<file path="config.mk">
export PLATFORM = ihp-sg13g2
export DESIGN_NAME = mod_counter
export DESIGN_NICKNAME = d
export VERILOG_FILES = /design/src/rtl/counter_pkg.sv /design/src/rtl/tick_prescaler.sv /design/src/rtl/mod_counter.sv
export SDC_FILE = /design/constraint.sdc
export NUM_CORES = 1
export LEC_CHECK = 0
export ABC_AREA = 0
export BUFFER_PORTS_ARGS = -buffer_cell sg13g2_buf_1
export CORE_MARGIN = 24
export CORE_UTILIZATION = 44
export CTS_BUF_LIST = sg13g2_buf_8
export DETAILED_ROUTE_END_ITERATION = 10
export GPL_TIMING_DRIVEN = 0
export PLACE_DENSITY = 0.67
export SETUP_SLACK_MARGIN = 0.15
export SLEW_MARGIN = 20
export SYNTH_ARGS = -nofsm -noshare
export SYNTH_HDL_FRONTEND = slang
export SYNTH_SLANG_ARGS = --single-unit
</file>
<file path="constraint.sdc">
create_clock -name clk -period 1.3 [get_ports clk]
set_input_delay 0.065 -clock clk [delete_from_list [all_inputs] [get_ports clk]]
set_output_delay 0.065 -clock clk [all_outputs]
set_load 0.02 [all_outputs]
</file>
<file path="src/rtl/counter_pkg.sv">
// rtl/counter_pkg.sv - shared mode constants and parameter legality checks for mod_counter
`ifndef COUNTER_PKG_SV
`define COUNTER_PKG_SV

// Parameter legality checks, evaluated at elaboration by the modules that take these parameters.
`define COUNTER_WIDTH_OK(w)        (counter_pkg::width_ok(w))
`define COUNTER_MOD_MAX_OK(m, w)   (counter_pkg::mod_max_ok(m, w))
`define COUNTER_PRESCALE_OK(p)     (counter_pkg::prescale_ok(p))

package counter_pkg;

    // SAT input encoding
    localparam logic MODE_WRAP = 1'b0;
    localparam logic MODE_SAT  = 1'b1;

    // DIR input encoding
    localparam logic DIR_DOWN  = 1'b0;
    localparam logic DIR_UP    = 1'b1;

    // Supported parameter ranges
    localparam int unsigned WIDTH_MIN    = 2;
    localparam int unsigned WIDTH_MAX    = 32;
    localparam int unsigned PRESCALE_MAX = 65535;

    function automatic bit width_ok(input int unsigned w);
        return (w >= WIDTH_MIN) && (w <= WIDTH_MAX);
    endfunction

    // MOD_MAX must be non-zero and representable in WIDTH bits.
    function automatic bit mod_max_ok(input longint unsigned m, input int unsigned w);
        return (m >= 64'd1) && (m <= ((64'd1 << w) - 64'd1));
    endfunction

    function automatic bit prescale_ok(input int unsigned p);
        return (p >= 1) && (p <= PRESCALE_MAX);
    endfunction

    // Phase register width; a divide-by-one prescaler still keeps a single constant bit.
    function automatic int unsigned prescale_width(input int unsigned p);
        return (p > 1) ? $clog2(p) : 1;
    endfunction

endpackage

`endif

</file>
<file path="src/rtl/tick_prescaler.sv">
// rtl/tick_prescaler.sv - divides qualified enable cycles down to count steps
module tick_prescaler
    import counter_pkg::*;
#(
    parameter int unsigned PRESCALE = 1
) (
    input  logic clk,
    input  logic Reset,
    input  logic EN,
    input  logic CLR,
    output logic tick
);

    localparam int unsigned     PW   = prescale_width(PRESCALE);
    localparam logic [PW-1:0]   LAST = PW'(PRESCALE - 1);

    generate
        if (!`COUNTER_PRESCALE_OK(PRESCALE)) begin : g_bad_prescale
            $error("tick_prescaler: PRESCALE must be in 1..65535");
        end
    endgenerate

    // Phase of the current prescale window. With PRESCALE=1, LAST is 0 and the
    // register is stuck at zero, so tick collapses to EN.
    logic [PW-1:0] phase;

    // Advance on qualified EN, restart the window on the last phase; CLR and Reset discard a partial window.
    always_ff @(posedge clk) begin
        if (Reset || CLR) begin
            phase <= '0;
        end else if (EN) begin
            if (phase == LAST) begin
                phase <= '0;
            end else begin
                phase <= phase + PW'(1);
            end
        end
    end

    // The step fires on the edge of the PRESCALE-th qualified EN.
    assign tick = EN && (phase == LAST);

endmodule

</file>
<file path="src/rtl/mod_counter.sv">
// rtl/mod_counter.sv - up/down modulo counter with prescaler, load, wrap/saturate and flags
module mod_counter
    import counter_pkg::*;
#(
    parameter int unsigned     WIDTH    = 8,
    parameter longint unsigned MOD_MAX  = (64'd1 << WIDTH) - 64'd1,
    parameter int unsigned     PRESCALE = 1
) (
    input  logic             clk,
    input  logic             Reset,
    input  logic             EN,
    input  logic             CLR,
    input  logic             LOAD,
    input  logic [WIDTH-1:0] LOAD_VAL,
    input  logic             DIR,
    input  logic             SAT,
    input  logic             FLAG_CLR,
    output logic [WIDTH-1:0] counter,
    output logic             OV,
    output logic             UF,
    output logic             OV_STICKY,
    output logic             UF_STICKY,
    output logic             TC
);

    generate
        if (!`COUNTER_WIDTH_OK(WIDTH)) begin : g_bad_width
            $error("mod_counter: WIDTH must be in 2..32");
        end
        if (!`COUNTER_MOD_MAX_OK(MOD_MAX, WIDTH)) begin : g_bad_mod_max
            $error("mod_counter: MOD_MAX must be >= 1 and fit in WIDTH bits");
        end
    endgenerate

    localparam logic [WIDTH-1:0] MAX_V = MOD_MAX[WIDTH-1:0];

    logic             tick;
    logic [WIDTH-1:0] counter_nxt;
    logic             ov_nxt;
    logic             uf_nxt;

    // LOAD restarts the prescale window as well as CLR, so a load never inherits a partial phase.
    tick_prescaler #(
        .PRESCALE (PRESCALE)
    ) u_prescaler (
        .clk   (clk),
        .Reset (Reset),
        .EN    (EN),
        .CLR   (CLR | LOAD),
        .tick  (tick)
    );

    // Next count and pulse selection: CLR over LOAD over a prescaled step.
    always_comb begin
        counter_nxt = counter;
        ov_nxt      = 1'b0;
        uf_nxt      = 1'b0;
        if (CLR) begin
            counter_nxt = '0;
        end else if (LOAD) begin
            counter_nxt = (LOAD_VAL > MAX_V) ? MAX_V : LOAD_VAL;
        end else if (tick) begin
            if (DIR == DIR_UP) begin
                if (counter == MAX_V) begin
                    // The pulse marks the attempt to pass MOD_MAX, even when saturating.
                    ov_nxt      = 1'b1;
                    counter_nxt = (SAT == MODE_SAT) ? MAX_V : '0;
                end else begin
                    counter_nxt = counter + WIDTH'(1);
                end
            end else begin
                if (counter == '0) begin
                    uf_nxt      = 1'b1;
                    counter_nxt = (SAT == MODE_SAT) ? '0 : MAX_V;
                end else begin
                    counter_nxt = counter - WIDTH'(1);
                end
            end
        end
    end

    // Count register and the single-cycle OV/UF pulses share one edge.
    always_ff @(posedge clk) begin
        if (Reset) begin
            counter <= '0;
            OV      <= 1'b0;
            UF      <= 1'b0;
        end else begin
            counter <= counter_nxt;
            OV      <= ov_nxt;
            UF      <= uf_nxt;
        end
    end

    // Sticky flags latch the registered pulses; a pulse beats a same-cycle FLAG_CLR.
    always_ff @(posedge clk) begin
        if (Reset) begin
            OV_STICKY <= 1'b0;
            UF_STICKY <= 1'b0;
        end else begin
            if (OV) begin
                OV_STICKY <= 1'b1;
            end else if (FLAG_CLR) begin
                OV_STICKY <= 1'b0;
            end
            if (UF) begin
                UF_STICKY <= 1'b1;
            end else if (FLAG_CLR) begin
                UF_STICKY <= 1'b0;
            end
        end
    end

    // Terminal count follows the current direction combinationally.
    assign TC = (DIR == DIR_UP) ? (counter == MAX_V) : (counter == '0);

endmodule

</file>
==> impl_metrics.tcl, run 1 <==
set metrics [dict create \
    synth_seq_cells 12 \
    dr_wl_metal3_um 2260 \
    clock_sinks 12 \
    drt-metal2-wl_um 2930 \
    vdd_drop_max_v 0.00376 \
    hold_buffers 0 \
    yosysWarnings 1 \
    via_per_inst 6.26 \
    gp_congestion 0.467 \
    antenna_found_initial 0 \
    critPathSlowestCell "dfrbpq_2" \
    maxCapViolCount 0 \
    combPwrFrac 0.252 \
    worstPathArrival_ns 1.24 \
    crit_chain "buf_8 -> buf_16 -> nand3_1 -> nor4_2 -> buf_1 -> mux2_1 -> a22oi_1 -> a21oi_1" \
    clock_latency_ns 0.13 \
    grt_max_degree 9 \
    cp-start-kind "flop" \
    worst_setup_path_end_kind "flop" \
    num_rows 16 \
    grt_pass1_wl_um 8550 \
    leakagePower_nw 94.1 \
    cp.required_ns 1.30 \
    p_seq_frac 0.499 \
    clock_skew_ns 0.00155 \
    rsz0062_at_grt "yes" \
    antenna_cells 0 \
    power_density_nw_per_um2 385 \
    fin_util 0.697 \
    grt-ovfl-total 0 \
    power.internal_uw 820 \
    cts_buffer_depth 2 \
    finalHoldViolations 0 \
    drc 0 \
    yosysMostFrequentCell "a21oi_1" \
    p_total_mw 1.06 \
    drt_wl_total_um 5820 \
    fp.dieW_um 114 \
    cts_tree "done" \
    wl_metal4_um 620 \
    critPathBufInv 3 \
    tightest_slew_ns 0.358 \
    die_h_um 114 \
    max-slew-margin-rel 0.857 \
    first_global_vias 1269 \
    netlist_top_cells_area "dfrbpq_1 (31%), a21oi_1 (6.7%), buf_8 (5.0%)" \
    num_tap_cells 0 \
    drv_fanout 0 \
    seq_area_frac_synth 0.310 \
    power_switching_share 0.224 \
    critical_path_class "reg -> reg" \
    dieArea_um2 12900 \
    period_share 0.958 \
    cts_root_buf "buf_8" \
    synth_top_area_share 0.310 \
    io_buffers 27 \
    syn_to_final_growth_pct 44.9 \
    start_util 0.481 \
    cts_max_level 1 \
    max_freq_mhz 803 \
    setup_viol 0 \
    status "completed" \
    synth_cells 136 \
    p_clk_frac 0.249 \
    path_clk_slew_ns 0.03 \
    coreArea_um2 3950 \
    yosysTopAreaCell "dfrbpq_1" \
    dp_hpwl_um 3820 \
    power_switching_uw 237 \
    cp_top_family "buffers and inverters" \
    io_pins 29 \
    wl_per_cell_um 26.6 \
    drt_iter0_markers 158 \
    ys_top_cells_by_count "a21oi_1 (14), dfrbpq_1 (12), o21ai_1 (10)" \
    syn_area_per_cell_um2 14.0 \
    min_path_type "in -> reg" \
    layout-drive-gt1-share 0.169 \
    nNetsFinal 236 \
    grtUsageTotal 0.0606 \
    drv_slew 0 \
    synthFlopType "dfrbpq_1" \
    ant_nets 0 \
    synth_cell_type_count 29 \
    first_pass_iters 4 \
    cpPeakStageDelay_ns 0.20 \
    syn-cell-area_um2 1900 \
    fin_crit_ns 1.25 \
    cts_inserted_buffers 3 \
    cp_max_fo 7 \
    fin_hold_ws_ns 0.0978 \
    vias 1371 \
    reg2reg_slack_ns 0.05 \
]
-- final timing paths --
kind	from	to	cells after the start
setup / recovery	counter[0]$_SDFFE_PP0P_	counter[6]$_SDFFE_PP0P_	8
hold / removal	Reset	OV_STICKY$_SDFFE_PP0P_	2
setup reg to reg	counter[0]$_SDFFE_PP0P_	counter[6]$_SDFFE_PP0P_	8
hold reg to reg	OV$_SDFF_PP0_	OV_STICKY$_SDFFE_PP0P_	2
-- layer usage --
metal | part of all wire | track usage
Metal2 | 0.50 | 0.164
Metal5 | 0.00069 | 0
Metal3 | 0.39 | 0.0800
Metal4 | 0.11 | 0.0104
-- cells in the final DEF, fill, tap and decap left out, drive strengths merged, types with 6 or more instances in the layout --
cell / synthesis / layout
buf: 10 / 81
nor2: 9 / 9
inv: 7 / 8
a221oi: 6 / 6
nand2: 7 / 7
o21ai: 10 / 10
a21oi: 14 / 14
a22oi: 7 / 7
tiehi: 1 / 12
nand2b: 9 / 9
dfrbpq: 12 / 12
nand3: 9 / 9
-- logic make-up after synthesis --
| group | Yosys count | synth area share |
|---|---|---|
| flip-flops | 12 | 0.310 |
| AND/OR/NAND/NOR | 63 | 0.330 |
| XOR/XNOR | 1 | 0.00765 |
| AO/OA/AOI/OAI | 37 | 0.201 |
| multiplexers | 5 | 0.0478 |
| buffers and inverters | 17 | 0.100 |
| other | 1 | 0.00382 |
-- registers in the layout, summed over array words and instances, names as in the netlist --
signal and count:
counter 8, OV 1, OV_STICKY 1, UF 1, UF_STICKY 1
-- worst register-to-register path: stages, from the launching register on --
cell	delay [ns]
dfrbpq_2	0.20
buf_8	0.08
buf_16	0.07
nand3_1	0.10
nor4_2	0.18
buf_1	0.14
mux2_1	0.17
a22oi_1	0.09
a21oi_1	0.10
-- power by group through the flow --
| stage | logic, mW | registers [mW] | clock network [mW] |
|---|---|---|---|
| floorplan | 0.130 | 0.540 | 0 |
| global placement | 0.184 | 0.533 | 0 |
| detailed placement | 0.198 | 0.532 | 0 |
| CTS | 0.228 | 0.527 | 0.275 |
| global route | 0.289 | 0.529 | 0.290 |
| finish | 0.267 | 0.528 | 0.263 |
-- what timing repair did --
item | 4_1_cts | 5_1_grt
gates cloned | 0 | 0
endpoints found under the setup margin | 10 | 9
resized for setup | 19 | 11
setup buffers | 19 | 12
pin swaps | 15 | 14
-- final cells by class --
cell class	count	area, um^2
fillers	200	1200
multi-input cells	106	1120
repair buffers	68	651
flip-flops and latches	12	595
plain buffers	10	176
tie cells	12	87.1
clock buffers	3	70.8
inverters	7	39.9
clock inverters	1	5.44
-- stage by stage --
| stage | cell area (um^2) | TNS [ns] | setup slack, ns | std cells |
|---|---|---|---|---|
| after floorplan | 2000 | 0 | 0.176 | 147 |
| after global placement | 2190 | 0 | 0.126 | 174 |
| after detailed placement | 2270 | -0.180 | -0.0701 | 184 |
| after CTS | 2610 | 0 | 0.0914 | 207 |
| after global routing | 2750 | -0.0307 | -0.0192 | 219 |
| final | 2750 | 0 | 0.0544 | 219 |
Power figures use the tool's default switching activity.
==> inputs of run 2 (changes only) <==
--- a/config.mk
+++ b/config.mk
@@ -8,11 +8,11 @@
 export ABC_AREA = 0
 export BUFFER_PORTS_ARGS = -buffer_cell sg13g2_buf_1
-export CORE_MARGIN = 24
-export CORE_UTILIZATION = 44
+export CORE_AREA = 24 24 87 90
 export CTS_BUF_LIST = sg13g2_buf_8
 export DETAILED_ROUTE_END_ITERATION = 10
+export DIE_AREA = 0 0 111 114
 export GPL_TIMING_DRIVEN = 0
-export PLACE_DENSITY = 0.67
-export SETUP_SLACK_MARGIN = 0.15
+export PLACE_DENSITY = 0.73
+export SETUP_SLACK_MARGIN = 0.02
 export SLEW_MARGIN = 20
 export SYNTH_ARGS = -nofsm -noshare
==> constraint.sdc (replaced) <==
create_clock -name clk -period 1.3 [get_ports clk]
set_input_delay 0.065 -clock clk [delete_from_list [all_inputs] [get_ports clk]]
set_output_delay 0.065 -clock clk [all_outputs]
set_load 0.05 [all_outputs]
==> run 2 against run 1 <==
The run now ends with setup timing unresolved. Via count is 0.58% lower. Clock power up 2%. Sequential power is essentially flat. Power is 0.88% lower. Final cell count decreased by 8.2%. Utilization shrank 3.1 points. Critical endpoint is now TC. Highest routed layer unchanged.
==> impl_metrics.tcl, run 2 (synthesized netlist as in run 1, its figures left out) <==
set metrics [dict create \
    cts_inserted_buffers 3 \
    worst_setup_path_end_kind "primary output" \
    fin_area_um2 2530 \
    io_buffers 27 \
    die_h_um 114 \
    max_freq_mhz 754 \
    p_total_mw 1.05 \
    pre_cts_slack_ns -0.135 \
    dieArea_um2 12700 \
    crit_chain "buf_8 -> buf_16 -> nand3_1 -> nor4_2 -> and3_1 -> mux2_1 -> buf_8" \
    antenna_found_initial 0 \
    critical_path_class "reg -> out" \
    cp-start-kind "flop" \
    min_path_type "in -> reg" \
    layout-drive-gt1-share 0.134 \
    cts_tree "done" \
    whs_path_depth 2 \
    syn_to_final_growth_pct 33.5 \
    metal2_usage 0.146 \
    critPathSlowestCell "nor4_2" \
    grtUsageTotal 0.0546 \
    reg2reg_depth 8 \
    fp.dieW_um 111 \
    wl_per_cell_um 26.0 \
    coreArea_um2 3800 \
    antenna_cells 0 \
    clock_skew_ns 0.00184 \
    tightest_slew_ns 0.344 \
    io_pins 29 \
    start_util 0.499 \
    num_rows 16 \
    fin_crit_ns 1.33 \
    nNetsFinal 219 \
    cpPeakStageDelay_ns 0.22 \
    dp_hpwl_um 3770 \
    path_clk_slew_ns 0.03 \
    metal4_usage 0.00270 \
    clock_latency_ns 0.13 \
    cts_max_level 1 \
    num_tap_cells 0 \
    grt_pass1_wl_um 7650 \
    via_per_inst 6.78 \
    fin_util 0.666 \
    grt_util_metal3 0.0793 \
    cp_max_fo 5 \
    leakagePower_nw 97.4 \
    power_density_nw_per_um2 414 \
    finalSetupTns_ns -0.0429 \
    drv_fanout 0 \
    clock_sinks 12 \
    cts_buffer_depth 2 \
    grt_most_used_layer "Metal2" \
    final_common_cell "buf_1" \
    violations "setup timing" \
    worstPathArrival_ns 1.26 \
    vias 1363 \
    period_share 1.02 \
    setup_viol 2 \
    first_global_vias 1197 \
    drv_slew 0 \
    post_dp_cell_area_um2 2250 \
    cp.required_ns 1.24 \
    max-slew-margin-rel 0.863 \
    final_cell_mix "buf_1 (46), a21oi_1 (14), tiehi (12), buf_8 (11), o21ai_1 (10)" \
    maxCapViolCount 0 \
    largest-register "counter" \
    first_pass_iters 4 \
    vdd_drop_max_v 0.00466 \
    drt_wl_total_um 5230 \
    finalHoldViolations 0 \
    drt_iter0_markers 226 \
    grt_max_degree 9 \
    grt-ovfl-total 0 \
    status "finished, violations left" \
    drc 0 \
    ant_nets 0 \
    largest_register_ffs 8 \
    gp_congestion 0.497 \
    path_common_cell "buf_8" \
    rsz0062_at_grt "yes" \
    cts_root_buf "buf_8" \
    layout_setup_ws_ns -0.0269 \
]
-- run 2: layout make-up --
class,instances,area (um^2)
clock buffer,3,70.8
inverter,7,39.9
tie,12,87.1
fill,193,1270
buffer,9,152
multi-input combinational,106,1110
timing repair buffer,52,475
sequential,12,593
-- run 2: worst paths after layout --
| path | from | endpoint | slack (ns) |
|---|---|---|---|
| worst max-delay path | counter[0]$_SDFFE_PP0P_ | TC | -0.03 |
| worst min-delay path | Reset | OV_STICKY$_SDFFE_PP0P_ | 0.09 |
| worst max register to register | counter[0]$_SDFFE_PP0P_ | counter[6]$_SDFFE_PP0P_ | -0.02 |
| worst min register to register | UF$_SDFF_PP0_ | UF_STICKY$_SDFFE_PP0P_ | 0.28 |
-- run 2: worst max-delay path: cells and delay by family (launching register included) --
kind / cells / cell delay [ns]
simple gates: 3 / 0.56
buf+inv: 3 / 0.24
flops: 1 / 0.20
mux: 1 / 0.13
-- run 2: power by group --
group | internal, mW | switching [mW] | total, mW
registers | 0.519 | 0.00893 | 0.528
logic | 0.109 | 0.143 | 0.252
clock network | 0.170 | 0.0978 | 0.268
total | 0.798 | 0.250 | 1.05
-- run 2: routing by layer --
metal   share of wire  wire, um
Metal2           0.49      2570
Metal3           0.41      2130
Metal4          0.096       504
Metal5         0.0031        16
-- run 2: what timing repair did --
action / in CTS / in global routing
hold buffers: 0 / 0
endpoints found under the setup margin: 10 / 10
pin swaps: 5 / 9
setup buffers: 3 / 12
resized for setup: 11 / 8
-- run 2: stage by stage --
| step | std cells | hold WS (ns) |
|---|---|---|
| finish | 201 | 0.0928 |
| global route | 201 | 0.104 |
| CTS | 190 | 0.0903 |
| detailed placement | 184 | 0.227 |
| global placement | 174 | 0.227 |
| floorplan | 147 | 0.121 |
==> inputs of run 3 (changes only) <==
- CORE_AREA: 24 24 87 90 -> 18 18 81 84
- DIE_AREA: 0 0 111 114 -> 0 0 99 102
==> run 3 against run 2 <==
The run now ends clean. Via count fell by 8.1%. Final cell count fell by 2.5%. Register-to-register slack improved by 0.07 ns. Largest cell class unchanged. Critical endpoint is now counter[2]$_SDFFE_PP0P_. Wire length fell by 11%. Fmax rose by 6.5%. Die area fell by 20%. Utilization fell by 4.3 points. Sequential share of layout area rose by 0.34 points. Sequential power barely moved. Sequential cell count did not move. Power fell by 2.1%.
==> impl_metrics.tcl, run 3 (synthesized netlist as in run 1, its figures left out) <==
set metrics [dict create \
    crit_path_end "counter[2]$_SDFFE_PP0P_" \
    antenna_found_initial 0 \
    wl_per_cell_um 23.8 \
    via_per_inst 6.39 \
    layout-drive-gt1-share 0.148 \
    largest_register_ffs 8 \
    combPwrFrac 0.231 \
    cp-start-kind "flop" \
    critical_path_class "reg -> reg" \
    fin_area_um2 2500 \
    timing.rr.start "counter[5]$_SDFFE_PP0P_" \
    grt_pass1_wl_um 7320 \
    cts_root_buf "buf_8" \
    io_buffers 27 \
    drt_wl_total_um 4660 \
    leakagePower_nw 110 \
    maxCapViolCount 0 \
    power_density_nw_per_um2 411 \
    clock_sinks 12 \
    start_util 0.473 \
    r2r_end "counter[2]$_SDFFE_PP0P_" \
    cts_inserted_buffers 3 \
    fin_hold_ws_ns 0.108 \
    num_rows 17 \
    period_share 0.959 \
    coreArea_um2 4010 \
    fin_crit_ns 1.25 \
    worst_setup_path_end_kind "flop" \
    cts_tree "done" \
    p_clk_frac 0.253 \
    p_seq_frac 0.515 \
    post_dp_cell_area_um2 2250 \
    cp.required_ns 1.29 \
    tightest_slew_ns 0.362 \
    cp_max_fo 8 \
    dp_hpwl_um 3590 \
    clock_latency_ns 0.12 \
    io_pins 29 \
    rsz0062_at_grt "yes" \
    antenna_cells 0 \
    vias 1252 \
    power_switching_uw 235 \
    max_freq_mhz 802 \
    drt_iter0_markers 93 \
    power.internal_uw 791 \
    clock_skew_ns 0.00145 \
    cts_buffer_depth 2 \
    cts_max_level 1 \
    reg2reg_slack_ns 0.05 \
    first_pass_iters 4 \
    drv_slew 0 \
    dieArea_um2 10100 \
    max-slew-margin-rel 0.856 \
    worstPathArrival_ns 1.24 \
    vdd_drop_max_v 0.00623 \
    ant_nets 0 \
    path_clk_slew_ns 0.03 \
    grtUsageTotal 0.0642 \
    min_path_type "in -> reg" \
    gp_congestion 0.473 \
    drc 0 \
    largest-register "counter" \
    setup_viol 0 \
    pre_cts_slack_ns -0.111 \
    reg2reg_depth 7 \
    fp.dieW_um 99 \
    grt-ovfl-total 0 \
    nNetsFinal 214 \
    layout_setup_ws_ns 0.0537 \
    crit_path_start "counter[5]$_SDFFE_PP0P_" \
    hold_buffers 0 \
    final_cell_mix "buf_1 (40), a21oi_1 (14), tiehi (12), buf_8 (10), o21ai_1 (10)" \
    die_h_um 102 \
    power_switching_share 0.229 \
    syn_to_final_growth_pct 31.5 \
    num_tap_cells 0 \
    grt_max_degree 9 \
    status "completed" \
    fin_util 0.623 \
    first_global_vias 1235 \
    final_common_cell "buf_1" \
    drv_fanout 0 \
    finalHoldViolations 0 \
]
==> run 3: worst max-delay path, stage by stage, from the launching register on <==
cell	delay, ns
dfrbpq_1	0.19
buf_8	0.08
buf_4	0.09
nor4_2	0.20
nand4_1	0.19
and2_2	0.16
a22oi_1	0.11
a221oi_1	0.09
==> run 3: worst min-delay path by stage <==
stage           from                      to  slack (ns)  cells past startpoint
2_1_floorplan  Reset  OV_STICKY$_SDFFE_PP0P_        0.12                      1
3_3_place_gp   Reset  UF_STICKY$_SDFFE_PP0P_        0.24                      2
3_5_place_dp   Reset  UF_STICKY$_SDFFE_PP0P_        0.24                      2
4_1_cts        Reset  OV_STICKY$_SDFFE_PP0P_        0.11                      2
5_1_grt           EN           UF$_SDFF_PP0_        0.11                      2
6_report       Reset  OV_STICKY$_SDFFE_PP0P_        0.11                      2
==> run 3: cell type report <==
class	instances	area (um^2)
flip-flops and latches	12	593
multi-input cells	106	1120
inverters	7	39.9
fillers	217	1510
tie cells	12	87.1
plain buffers	8	129
repair buffers	48	455
clock buffers	3	70.8
==> run 3: power groups by stage <==
stage               registers [mW]  logic, mW  clock network [mW]
finish                       0.529      0.237               0.260
global route                 0.530      0.260               0.284
CTS                          0.527      0.217               0.267
detailed placement           0.531      0.212                   0
global placement             0.532      0.199                   0
floorplan                    0.554      0.132                   0
==> run 3: metrics by stage <==
step	setup TNS [ns]	instances	power [mW]
after floorplan	0	147	0.686
after global placement	0	174	0.731
after detailed placement	-0.259	184	0.744
after CTS	0	190	1.01
after global routing	-0.0140	196	1.07
final	0	196	1.03
==> run 3: what timing repair did <==
action                     CTS  global route
hold endpoints to repair     0             0
pin swaps                    5            10
setup buffers                3             8
resized for setup            7            17
setup endpoints to repair    9             9
==> run 3: per-layer routing <==
| metal | global-route usage | wire length [um] |
|---|---|---|
| Metal5 | 0 | 0 |
| Metal4 | 0.0127 | 566 |
| Metal3 | 0.0981 | 1980 |
| Metal2 | 0.153 | 2120 |
